$ cat src/rtl/alu_ex_stage.sv
// Registered execute stage of the cpu32 integer ALU.
// Issues one op per cycle into a single output register with valid/ready on both sides.
`timescale 1ns/1ps

module alu_ex_stage #(
  parameter int XLEN = 32,
  parameter int RD_W = 5
) (
  input  logic            clk,
  input  logic            rst_n,
  input  logic            flush,
  input  logic            in_valid,
  output logic            in_ready,
  input  logic [3:0]      in_op,
  input  logic [XLEN-1:0] in_a,
  input  logic [XLEN-1:0] in_b,
  input  logic [RD_W-1:0] in_rd,
  output logic            out_valid,
  input  logic            out_ready,
  output logic [XLEN-1:0] out_result,
  output logic [RD_W-1:0] out_rd,
  output logic            out_zero,
  output logic            out_illegal
);

  logic            out_valid_q, out_valid_d;
  logic [XLEN-1:0] out_result_q, out_result_d;
  logic [RD_W-1:0] out_rd_q, out_rd_d;
  logic            out_zero_q, out_zero_d;
  logic            out_illegal_q, out_illegal_d;

  logic            accept;
  logic [4:0]      shamt;
  logic [XLEN-1:0] alu_res;
  logic            alu_illegal;

  // A full register that drains this cycle can take a new entry at once.
  assign in_ready = !flush && (!out_valid_q || out_ready);
  assign accept   = in_valid && in_ready;
  assign shamt    = in_b[4:0];

  always_comb begin
    alu_res     = '0;
    alu_illegal = 1'b0;
    case (in_op)
      4'd0:    alu_res = in_a + in_b;
      4'd1:    alu_res = in_a - in_b;
      4'd2:    alu_res = in_a & in_b;
      4'd3:    alu_res = in_a | in_b;
      4'd4:    alu_res = in_a ^ in_b;
      4'd5:    alu_res = in_a << shamt;
      4'd6:    alu_res = in_a >> shamt;
      4'd7:    alu_res = $unsigned($signed(in_a) >>> shamt);
      4'd8:    alu_res = {{(XLEN-1){1'b0}}, ($signed(in_a) < $signed(in_b))};
      4'd9:    alu_res = {{(XLEN-1){1'b0}}, (in_a < in_b)};
      default: alu_illegal = 1'b1;
    endcase
  end

  // Flush wins over both a new accept and a drain.
  always_comb begin
    out_valid_d   = out_valid_q;
    out_result_d  = out_result_q;
    out_rd_d      = out_rd_q;
    out_zero_d    = out_zero_q;
    out_illegal_d = out_illegal_q;
    if (flush) begin
      out_valid_d = 1'b0;
    end else if (accept) begin
      out_valid_d   = 1'b1;
      out_result_d  = alu_res;
      out_rd_d      = in_rd;
      out_zero_d    = (alu_res == '0);
      out_illegal_d = alu_illegal;
    end else if (out_ready) begin
      out_valid_d = 1'b0;
    end
  end

  always_ff @(posedge clk or negedge rst_n) begin
    if (!rst_n) begin
      out_valid_q   <= 1'b0;
      out_result_q  <= '0;
      out_rd_q      <= '0;
      out_zero_q    <= 1'b0;
      out_illegal_q <= 1'b0;
    end else begin
      out_valid_q   <= out_valid_d;
      out_result_q  <= out_result_d;
      out_rd_q      <= out_rd_d;
      out_zero_q    <= out_zero_d;
      out_illegal_q <= out_illegal_d;
    end
  end

  assign out_valid   = out_valid_q;
  assign out_result  = out_result_q;
  assign out_rd      = out_rd_q;
  assign out_zero    = out_zero_q;
  assign out_illegal = out_illegal_q;

endmodule

$ cat config.mk
export PLATFORM = asap7
export DESIGN_NAME = alu_ex_stage
export DESIGN_NICKNAME = d
export VERILOG_FILES = /design/src/rtl/alu_ex_stage.sv
export SDC_FILE = /design/constraint.sdc
export NUM_CORES = 1
export LEC_CHECK = 0
export ABC_AREA = 0
export ABC_CLOCK_PERIOD_IN_PS = 780
export BUFFER_PORTS_ARGS = -buffer_cell BUFx2_ASAP7_75t_R
export CAP_MARGIN = 20
export CORE_ASPECT_RATIO = 1.1
export CORE_MARGIN = 2
export CORE_UTILIZATION = 45
export CORNER = BC
export CTS_CLUSTER_SIZE = 28
export DETAILED_ROUTE_END_ITERATION = 8
export GPL_TIMING_DRIVEN = 0
export PLACE_DENSITY = 0.61
export SKIP_CTS_REPAIR_TIMING = 1
export SLEW_MARGIN = 25
export SYNTH_ARGS = -nofsm -noshare
export SYNTH_HDL_FRONTEND = slang
export SYNTH_SLANG_ARGS = --single-unit
$ cat constraint.sdc
# times in ps, capacitances in fF
create_clock -name clk -period 780 [get_ports clk]
set_input_delay 78 -clock clk [delete_from_list [all_inputs] [get_ports clk]]
set_output_delay 78 -clock clk [all_outputs]
set_load 1 [all_outputs]
==> impl_metrics.py, run 1 <==
metrics = {
    "drt": {
        "route.m4.wl_mm": 1.01,
        "drt-total-wl_mm": 7.19,
        "wl_m2_mm": 2.33,
        "num_vias": 18500,
        "ant_nets": 0,
        "vias_per_cell": 9.49,
        "drc": 0,
        "wl_per_cell_um": 3.68,
        "drt-pass1-iter-count": 4,
        "initialDrtViolationCount": 484,
        "dr_wl_m3_mm": 3.45,
    },
    "logic_synthesis": {
        "synth.top_cells.by_count": "154 x AO21x1, 135 x BUFx2, 129 x NAND2x1, 123 x AND2x2, 122 x INVx1",
        "synth_most_common_cell": "AO21x1",
        "yosys_warnings": 1,
        "synth_top_area_cell": "DFFASRHQNx1",
        "async_flop_share": 1.00,
        "ys_ff_latch": 40,
        "ys_seq_area_frac": 0.0829,
        "ys_types": 48,
        "yosysTopAreaCellShare": 0.0829,
        "synth_area_leaders": "DFFASRHQNx1 8.3%, OA211x2 7.6%, AO21x1 7.4%",
        "syn_inst": 1669,
        "avgSynthCellArea_um2": 0.110,
        "synth_flop_cell": "DFFASRHQNx1",
        "syn_area_um2": 183,
    },
    "grt": {
        "grt_pass1_wl_mm": 9.96,
        "grt_usage": 0.139,
        "grt_start_max_net_pins": 41,
        "grt_pass1_vias": 15400,
        "grt-ovfl-total": 0,
    },
    "power": {
        "p_int_mw": 0.307,
        "power.total_mw": 0.576,
        "ir_worst_vdd_mv": 0.899,
        "p_seq_frac": 0.157,
        "clock_power_share": 0.079,
        "p_leak_nw": 126,
        "p_sw_mw": 0.268,
        "powerDensity_nw_per_um2": 2940,
        "switching_share": 0.466,
        "comb_power_share": 0.764,
    },
    "timing": {
        "setup_tns_ps": 0,
        "fin_skew_ps": 2.74,
        "tightest_slew_ps": 137,
        "fin_crit_ps": 477,
        "timing.fmax_ghz": 2.10,
        "hold_viol": 0,
        "fin_crit_sh": 0.611,
        "grt_setup_unrepaired": "false",
        "maxSlewViolCount": 0,
        "relSlewSlack": 0.573,
        "finalSetupViolCount": 0,
    },
    "place": {
        "place_area_um2": 195,
        "place.gp.congestion": 0.690,
        "hpwlAfterDp_mm": 6.08,
        "portBuffers": 84,
        "dpl.cell_count": 1946,
    },
    "die": {
        "chipWidth_um": 23.2,
        "core_area_um2": 397,
        "initial_core_util": 0.460,
        "top_level_ports": 119,
        "die_h_um": 25.1,
        "rows": 77,
        "dieArea_um2": 584,
    },
    "finish": {
        "diodes": 0,
        "n_fill_cell": 2314,
        "fin_util": 0.493,
        "final_cell_count_no_fill": 1954,
        "areaGrowthSynthToFinish_pct": 7.16,
        "finalInstanceArea_um2": 196,
        "drive_gt1_frac": 0.474,
        "nets": 1879,
    },
    "cts": {
        "cts_sinks": 40,
        "root_buffer": "BUFx4",
        "cts_max_path_buffers": 2,
        "numCtsBuffers": 5,
        "h-tree-depth": 2,
        "cts_tree": "done",
        "clk_pin_slew_ps": 17,
        "insertion_delay_ps": 43,
    },
    "hold_path": {
        "hold_path.class": "reg -> reg",
    },
    "critical_path": {
        "worstPathRequired_ps": 809,
        "critPathKind": "in -> reg",
        "arrival_ps": 506,
        "cp-start-kind": "primary input",
        "cp_max_fo": 10,
        "endpoint_kind": "register",
    },
    "outcome": {
        "outcome": "completed",
    },
    "flow_run": {
        "cap_violations": 0,
    },
}
## kinds of logic after synthesis
kind of cell               share of synthesized area
other                                       0.000239
xor gates and xnor gates                      0.0755
adders and majority gates                     0.0517
buffers and inverters                         0.0914
DFF                                           0.0829
and+or+nand+nor                                0.277
AOI/OAI and AO/OA                              0.421
## state kept, by name (all words and copies together) (netlist names)
register	count
out_zero	1
out_result	32
out_rd	5
out_illegal	1
out_valid	1
## per-stage QoR
stage,hold WS (ps),setup slack [ps]
2_1_floorplan,38.0,310
3_3_place_gp,39.5,265
3_5_place_dp,39.8,265
4_1_cts,39.9,309
5_1_grt,40.9,299
6_report,39.5,303
## worst max-delay path, stage by stage
cell and delay [ps]:
BUFx12f 13, BUFx12f 15, BUFx2 28, BUFx2 31
AND2x2 23, FAx1 22, MAJx2 23, MAJx2 24
XNOR2x2 28, AOI22x1 11, AND4x1 31, AND5x1 33
AND5x1 32, AND5x1 32, AND5x1 29, AND4x1 22
AO32x2 20
## power by group through the flow
stage | logic, mW | registers (mW) | clock network [mW]
2_1_floorplan | 0.350 | 0.0913 | 0
3_3_place_gp | 0.432 | 0.0919 | 0
3_5_place_dp | 0.433 | 0.0922 | 0
4_1_cts | 0.434 | 0.0903 | 0.0460
5_1_grt | 0.451 | 0.0908 | 0.0484
6_report | 0.440 | 0.0902 | 0.0456
## path summary, 6_finish.rpt
kind / startpoint / end / slack (ps) / cells after the start
min: out_result[20] / out_result[20] / 39 / 1
max reg2reg: out_valid / out_zero / 469 / 10
max: in_b[0] / out_zero / 303 / 17
min in group asynchronous: rst_n / out_rd[0] / 52 / 1
max in group asynchronous: rst_n / out_result[29] / 695 / 1
min reg2reg: out_result[20] / out_result[20] / 39 / 1
## layout make-up
cell class / instances / area, µm² / share of cell area
multi-input combinational: 1360 / 151 / 0.770
sequential: 40 / 15.2 / 0.0774
buffer: 145 / 11.3 / 0.0577
timing repair buffer: 84 / 6.12 / 0.0312
inverter: 123 / 5.41 / 0.0276
tap: 154 / 4.49 / 0.0229
tie: 40 / 1.75 / 0.00893
clock buffer: 6 / 0.583 / 0.00298
clock inverter: 2 / 0.190 / 0.000967
## metal layers
layer,track usage,part of all wire
M7,0,0
M6,0,0.00070
M5,0.0443,0.055
M4,0.0352,0.14
M3,0.289,0.48
M2,0.306,0.32
## cells in the final DEF (no fill, tap or decap), drive strengths merged
| cell type | instances |
|---|---|
| AND2 | 123 |
| NAND3 | 4 |
| AO221 | 29 |
| OA31 | 3 |
| NAND2 | 129 |
| AND5 | 8 |
| AO211 | 8 |
| OR2 | 48 |
| TIEHI | 40 |
| OAI21 | 46 |
| OA33 | 1 |
| AND3 | 67 |
| AOI221 | 9 |
| OA221 | 11 |
| NOR3 | 6 |
| OA21 | 121 |
| OR4 | 20 |
| AND4 | 34 |
| OR5 | 6 |
| AO21 | 157 |
| AO32 | 21 |
| AOI211 | 19 |
| OR3 | 68 |
| OAI22 | 5 |
| BUF | 235 |
| AO22 | 21 |
| NOR2 | 41 |
| XOR2 | 31 |
| AO31 | 8 |
| OA211 | 119 |
| OA22 | 7 |
| AOI22 | 15 |
| XNOR2 | 55 |
| MAJ | 69 |
| AOI21 | 43 |
| INV | 125 |
| DFFASRHQN | 40 |
| FA | 2 |
| OA222 | 6 |
Power figures use the tool's default switching activity.
==> inputs of run 2 (changes only) <==
Settings changed: ABC_AREA 0 to 1, ABC_CLOCK_PERIOD_IN_PS 780 to 410, PLACE_DENSITY 0.61 to 0.63.
Clock period 780 ps to 410 ps, I/O delays scaled along.
==> impl_metrics.py, run 2 <==
metrics = {
    "outcome": {
        "outcome": "completed",
    },
    "timing": {
        "fin_crit_ps": 317,
        "relSlewSlack": 0.601,
        "fin_skew_ps": 2.30,
        "grt_setup_unrepaired": "false",
        "timing.fmax_ghz": 3.15,
        "setup_tns_ps": 0,
        "maxSlewViolCount": 0,
        "hold_viol": 0,
        "finalSetupViolCount": 0,
        "fin_crit_sh": 0.774,
        "tightest_slew_ps": 128,
    },
    "flow_run": {
        "cap_violations": 0,
    },
    "critical_path": {
        "cp-startpoint": "in_op[3]",
        "worstPathRequired_ps": 432,
        "cp_top_family": "simple AND/OR/NAND/NOR gates",
        "cp_max_fo": 10,
        "path_cells": "BUFx2 -> NOR2x1 -> NAND2x1 -> NOR2x2 -> INVx3 -> BUFx3 -> OAI22x1 -> NOR3x1 -> AND3x1 -> NAND3x1 -> AOI21x1 -> NAND2x1 -> NOR3x1 -> NAND2x1 -> OAI21x1",
        "critPathKind": "in -> reg",
        "cpMostUsedCell": "NAND2x1",
        "endpoint_kind": "register",
        "cp-start-kind": "primary input",
        "arrival_ps": 340,
        "critPathBufInv": 3,
        "r2r_start": "out_valid",
        "cp_slowest_cell": "NAND2x1",
        "critical-path-max-stage-delay_ps": 34,
    },
    "logic_synthesis": {
        "syn_area_um2": 222,
        "ys_seq_area_frac": 0.0683,
        "synth.top_cells.by_count": "347 x NAND2x1, 290 x NOR2x1, 290 x OAI21x1, 288 x AOI21x1, 267 x INVx1",
        "avgSynthCellArea_um2": 0.102,
        "yosys_warnings": 1,
        "synth_area_leaders": "OAI21x1 15%, AOI21x1 15%, NAND2x1 14%",
        "synth_flop_cell": "DFFASRHQNx1",
        "ys_types": 42,
        "syn_inst": 2180,
        "ys_ff_latch": 40,
        "synth_top_area_cell": "OAI21x1",
        "async_flop_share": 1.00,
        "yosysTopAreaCellShare": 0.152,
        "synth_most_common_cell": "NAND2x1",
    },
    "die": {
        "dieArea_um2": 687,
        "initial_core_util": 0.458,
        "core_area_um2": 485,
        "top_level_ports": 119,
        "die_h_um": 27.3,
        "rows": 85,
        "chipWidth_um": 25.2,
    },
    "drt": {
        "drt-total-wl_mm": 7.66,
        "num_vias": 20000,
        "initialDrtViolationCount": 336,
        "wl_m2_mm": 2.47,
        "wl_per_cell_um": 3.09,
        "vias_per_cell": 8.09,
        "drt-pass1-iter-count": 4,
        "ant_nets": 0,
        "drc": 0,
        "route.m4.wl_um": 869,
        "dr_wl_m3_mm": 3.86,
    },
    "cts": {
        "insertion_delay_ps": 37,
        "clk_pin_slew_ps": 13,
        "cts_tree": "done",
        "cts_sinks": 40,
        "h-tree-depth": 2,
        "numCtsBuffers": 5,
        "cts_max_path_buffers": 2,
        "root_buffer": "BUFx8",
    },
    "power": {
        "clock_power_share": 0.106,
        "ir_worst_vdd_mv": 3.74,
        "powerDensity_nw_per_um2": 4930,
        "switching_share": 0.556,
        "p_sw_mw": 0.646,
        "power.total_mw": 1.16,
        "p_seq_frac": 0.125,
        "p_leak_nw": 140,
        "p_int_mw": 0.516,
        "comb_power_share": 0.769,
    },
    "hold_path": {
        "hold_path_startpoint": "flush",
        "hold_path.class": "in -> reg",
    },
    "finish": {
        "mostFrequentLayoutCells": "347 x NAND2x1, 290 x NOR2x1, 290 x OAI21x1",
        "seq_area_um2": 15.2,
        "largest_reg_flops": 32,
        "nets": 2384,
        "areaGrowthSynthToFinish_pct": 6.10,
        "n_fill_cell": 2779,
        "final_common_cell": "NAND2x1",
        "drive_gt1_frac": 0.195,
        "diodes": 0,
        "multiInputGateArea_um2": 184,
    },
    "place": {
        "hpwlAfterDp_mm": 6.76,
        "place.gp.congestion": 0.661,
        "portBuffers": 78,
    },
    "grt": {
        "grt_usage": 0.130,
        "grt_pass1_wl_mm": 10.8,
        "grt-ovfl-total": 0,
        "grt_pass1_vias": 17600,
        "grt_start_max_net_pins": 41,
    },
}
==> run 2: cells by family after synthesis <==
kind of cell | after synthesis | synth area share
and+or+nand+nor | 868 | 0.375
other | 1 | 0.000197
xor gates and xnor gates | 60 | 0.0434
DFF | 40 | 0.0683
buffers and inverters | 404 | 0.102
AOI/OAI and AO/OA | 797 | 0.404
adders and majority gates | 10 | 0.00657
==> run 2: path summary, 6_finish.rpt <==
path / endpoint / slack, ps / depth (start not counted)
hold / removal: out_valid / 19 / 3
setup / recovery: out_zero / 93 / 15
setup reg to reg: out_zero / 113 / 16
min in group asynchronous: out_rd[3] / 23 / 1
hold reg to reg: out_result[14] / 39 / 1
max in group asynchronous: out_result[25] / 357 / 1
==> run 2: power groups by stage <==
stage | Combinational (mW) | Clock [mW] | Sequential, mW
after floorplan | 0.731 | 0 | 0.147
after global placement | 0.878 | 0 | 0.148
after detailed placement | 0.884 | 0 | 0.148
after CTS | 0.885 | 0.125 | 0.146
after global routing | 0.923 | 0.129 | 0.146
final | 0.893 | 0.123 | 0.145
==> run 2: cell type report <==
| cell class | instances | area share |
|---|---|---|
| multi-input cells | 1735 | 0.781 |
| clock buffers | 7 | 0.00502 |
| flip-flops and latches | 40 | 0.0644 |
| inverters | 290 | 0.0557 |
| well taps | 170 | 0.0211 |
| repair buffers | 78 | 0.0242 |
| tie cells | 40 | 0.00743 |
| plain buffers | 114 | 0.0408 |
==> run 2: stage by stage <==
stage / instance area, µm² / cells / setup slack [ps] / utilization / hold WS [ps]
floorplan: 224 / 2219 / 107 / - / 24.1
global placement: 234 / 2467 / 62.5 / 0.483 / 38.1
finish: 235 / 2474 / 92.5 / 0.486 / 19.1
CTS: 235 / 2474 / 100 / 0.486 / 18.6
global route: 235 / 2474 / 88.1 / 0.486 / 19.4
detailed placement: 234 / 2467 / 61.2 / 0.483 / 38.4
==> run 2: worst min-delay path, stage by stage <==
cell	delay [ps]
BUFx2	11
INVx1	5
OA21x2	11
==> run 2: metal layers <==
metal | vias to the layer above | global-route usage | share of wire
M2 | 10900 | 0.268 | 0.32
M4 | 222 | 0.0283 | 0.11
M7 | - | 0 | 0
M6 | 0 | 0 | 0.00039
M1 | 7318 | - | -
M5 | 2 | 0.0480 | 0.059
M3 | 1531 | 0.282 | 0.50
==> inputs of run 3 (changes only) <==
Settings changed: ABC_AREA 1 to 0, ABC_CLOCK_PERIOD_IN_PS 410 to 300, PLACE_DENSITY 0.63 to 0.61.
Clock period 410 ps to 300 ps, I/O delays scaled along.
==> impl_metrics.py, run 3 (synthesis results as in run 1) <==
metrics = {
    "outcome": {
        "outcome": "finished with violations",
        "violations": "setup timing",
    },
    "die": {
        "initial_core_util": 0.460,
        "rows": 77,
        "chipWidth_um": 23.2,
        "core_area_um2": 397,
        "top_level_ports": 119,
        "dieArea_um2": 584,
        "die_h_um": 25.1,
    },
    "finish": {
        "finalInstanceArea_um2": 200,
        "drive_gt1_frac": 0.486,
        "mostFrequentLayoutCells": "212 x BUFx2, 153 x AO21x1, 129 x NAND2x1",
        "areaGrowthSynthToFinish_pct": 9.25,
        "largest_reg_flops": 32,
        "nets": 1908,
        "diodes": 0,
        "n_fill_cell": 2287,
        "final_common_cell": "BUFx2",
    },
    "cts": {
        "cts_sinks": 40,
        "root_buffer": "BUFx4",
        "cts_tree": "done",
        "h-tree-depth": 2,
        "cts_max_path_buffers": 2,
        "clk_pin_slew_ps": 18,
        "numCtsBuffers": 5,
        "insertion_delay_ps": 42,
    },
    "critical_path": {
        "path_cells": "BUFx2 -> BUFx4f -> BUFx3 -> OA211x2 -> AO21x2 -> AO32x1 -> AOI22x1 -> AND4x1 -> AND5x2 -> AND5x1 -> AND5x1 -> AND5x1 -> AND4x1 -> AO32x2",
        "critPathKind": "in -> reg",
        "arrival_ps": 393,
        "endpoint_kind": "register",
        "cpMostUsedCell": "AND5x1",
        "worstPathRequired_ps": 328,
        "cp_max_fo": 10,
        "critical-path-max-stage-delay_ps": 31,
        "cp-start-kind": "primary input",
        "cp_slowest_cell": "AND5x1",
    },
    "timing": {
        "timing.fmax_ghz": 2.74,
        "relSlewSlack": 0.598,
        "finalSetupViolCount": 6,
        "fin_crit_sh": 1.22,
        "hold_slack_ps": 6.10,
        "hold_viol": 0,
        "maxSlewViolCount": 0,
        "fin_crit_ps": 365,
        "tightest_slew_ps": 129,
        "fin_skew_ps": 2.83,
        "setup_tns_ps": -119,
        "setup_slack_ps": -65.0,
        "grt_setup_unrepaired": "true",
    },
    "power": {
        "p_leak_nw": 130,
        "ir_worst_vdd_mv": 2.19,
        "powerDensity_nw_per_um2": 7700,
    },
    "drt": {
        "wl_per_cell_um": 3.66,
        "vias_per_cell": 9.41,
        "num_vias": 18700,
        "drt-total-wl_mm": 7.26,
        "drc": 0,
        "drt-pass1-iter-count": 5,
        "initialDrtViolationCount": 519,
        "ant_nets": 0,
    },
    "flow_run": {
        "cap_violations": 0,
    },
    "grt": {
        "grt_pass1_vias": 15400,
        "grt_pass1_wl_mm": 10.1,
        "grt_usage": 0.141,
        "grt-ovfl-total": 0,
        "grt_start_max_net_pins": 41,
    },
    "place": {
        "hpwlAfterDp_mm": 6.09,
        "portBuffers": 84,
        "place.gp.congestion": 0.708,
        "place_area_um2": 196,
    },
    "hold_path": {
        "hold_path.class": "in -> async",
    },
}
-- run 3: where the power goes --
part	total [mW]	leakage [nW]	internal, mW	switching, mW
logic	1.17	124	0.553	0.619
registers	0.234	4.73	0.219	0.0156
clock network	0.133	0.701	0.0683	0.0645
-- run 3: final timing paths --
path                                 from              to  slack [ps]  depth (start not counted)
setup / recovery                  in_b[1]        out_zero         -65                         14
hold / removal                      rst_n       out_rd[3]           6                          1
setup reg to reg                out_valid        out_zero         -10                         10
hold reg to reg            out_result[19]  out_result[19]          40                          1
max in group asynchronous           rst_n  out_result[21]         264                          1
min in group clk                out_ready       out_valid           7                          3
-- run 3: cell type report --
cell class	instances	area [µm²]	share of cell area
Buffer	145	12.0	0.0603
Timing Repair Buffer	113	8.65	0.0433
Inverter	123	5.41	0.0271
Multi-Input combinational cell	1360	151	0.758
Tap cell	154	4.49	0.0225
Sequential cell	40	15.2	0.0759
Tie cell	40	1.75	0.00876
Clock buffer	7	0.816	0.00409
Clock inverter	1	0.0729	0.000365
-- run 3: per-layer routing --
layer  part of all wire  global-route usage  up-vias  routed length [µm]
M7                    0                   0        -                   0
M6               0.0012                   0        0                   9
M5                0.050              0.0421       11                 361
M4                 0.14              0.0337      287                 986
M3                 0.49               0.297     1863                3560
M2                 0.32               0.307    10100                2340
M1                    -                   -     6388                   -
-- run 3: critical path: cells and delay by family --
family                 cells  cell delay [ps]
AOI/OAI and AO/OA          5              116
and+or+nand+nor            6              172
buffers and inverters      3               68
-- run 3: metrics by stage --
step	instances	power (mW)	setup WS, ps	util
6_report	1983	1.54	-65.0	0.503
5_1_grt	1983	1.58	-66.6	0.503
4_1_cts	1954	1.50	-90.7	0.495
3_5_place_dp	1946	1.37	-135	0.493
3_3_place_gp	1946	1.37	-135	0.493
2_1_floorplan	1708	1.15	-94.0	-
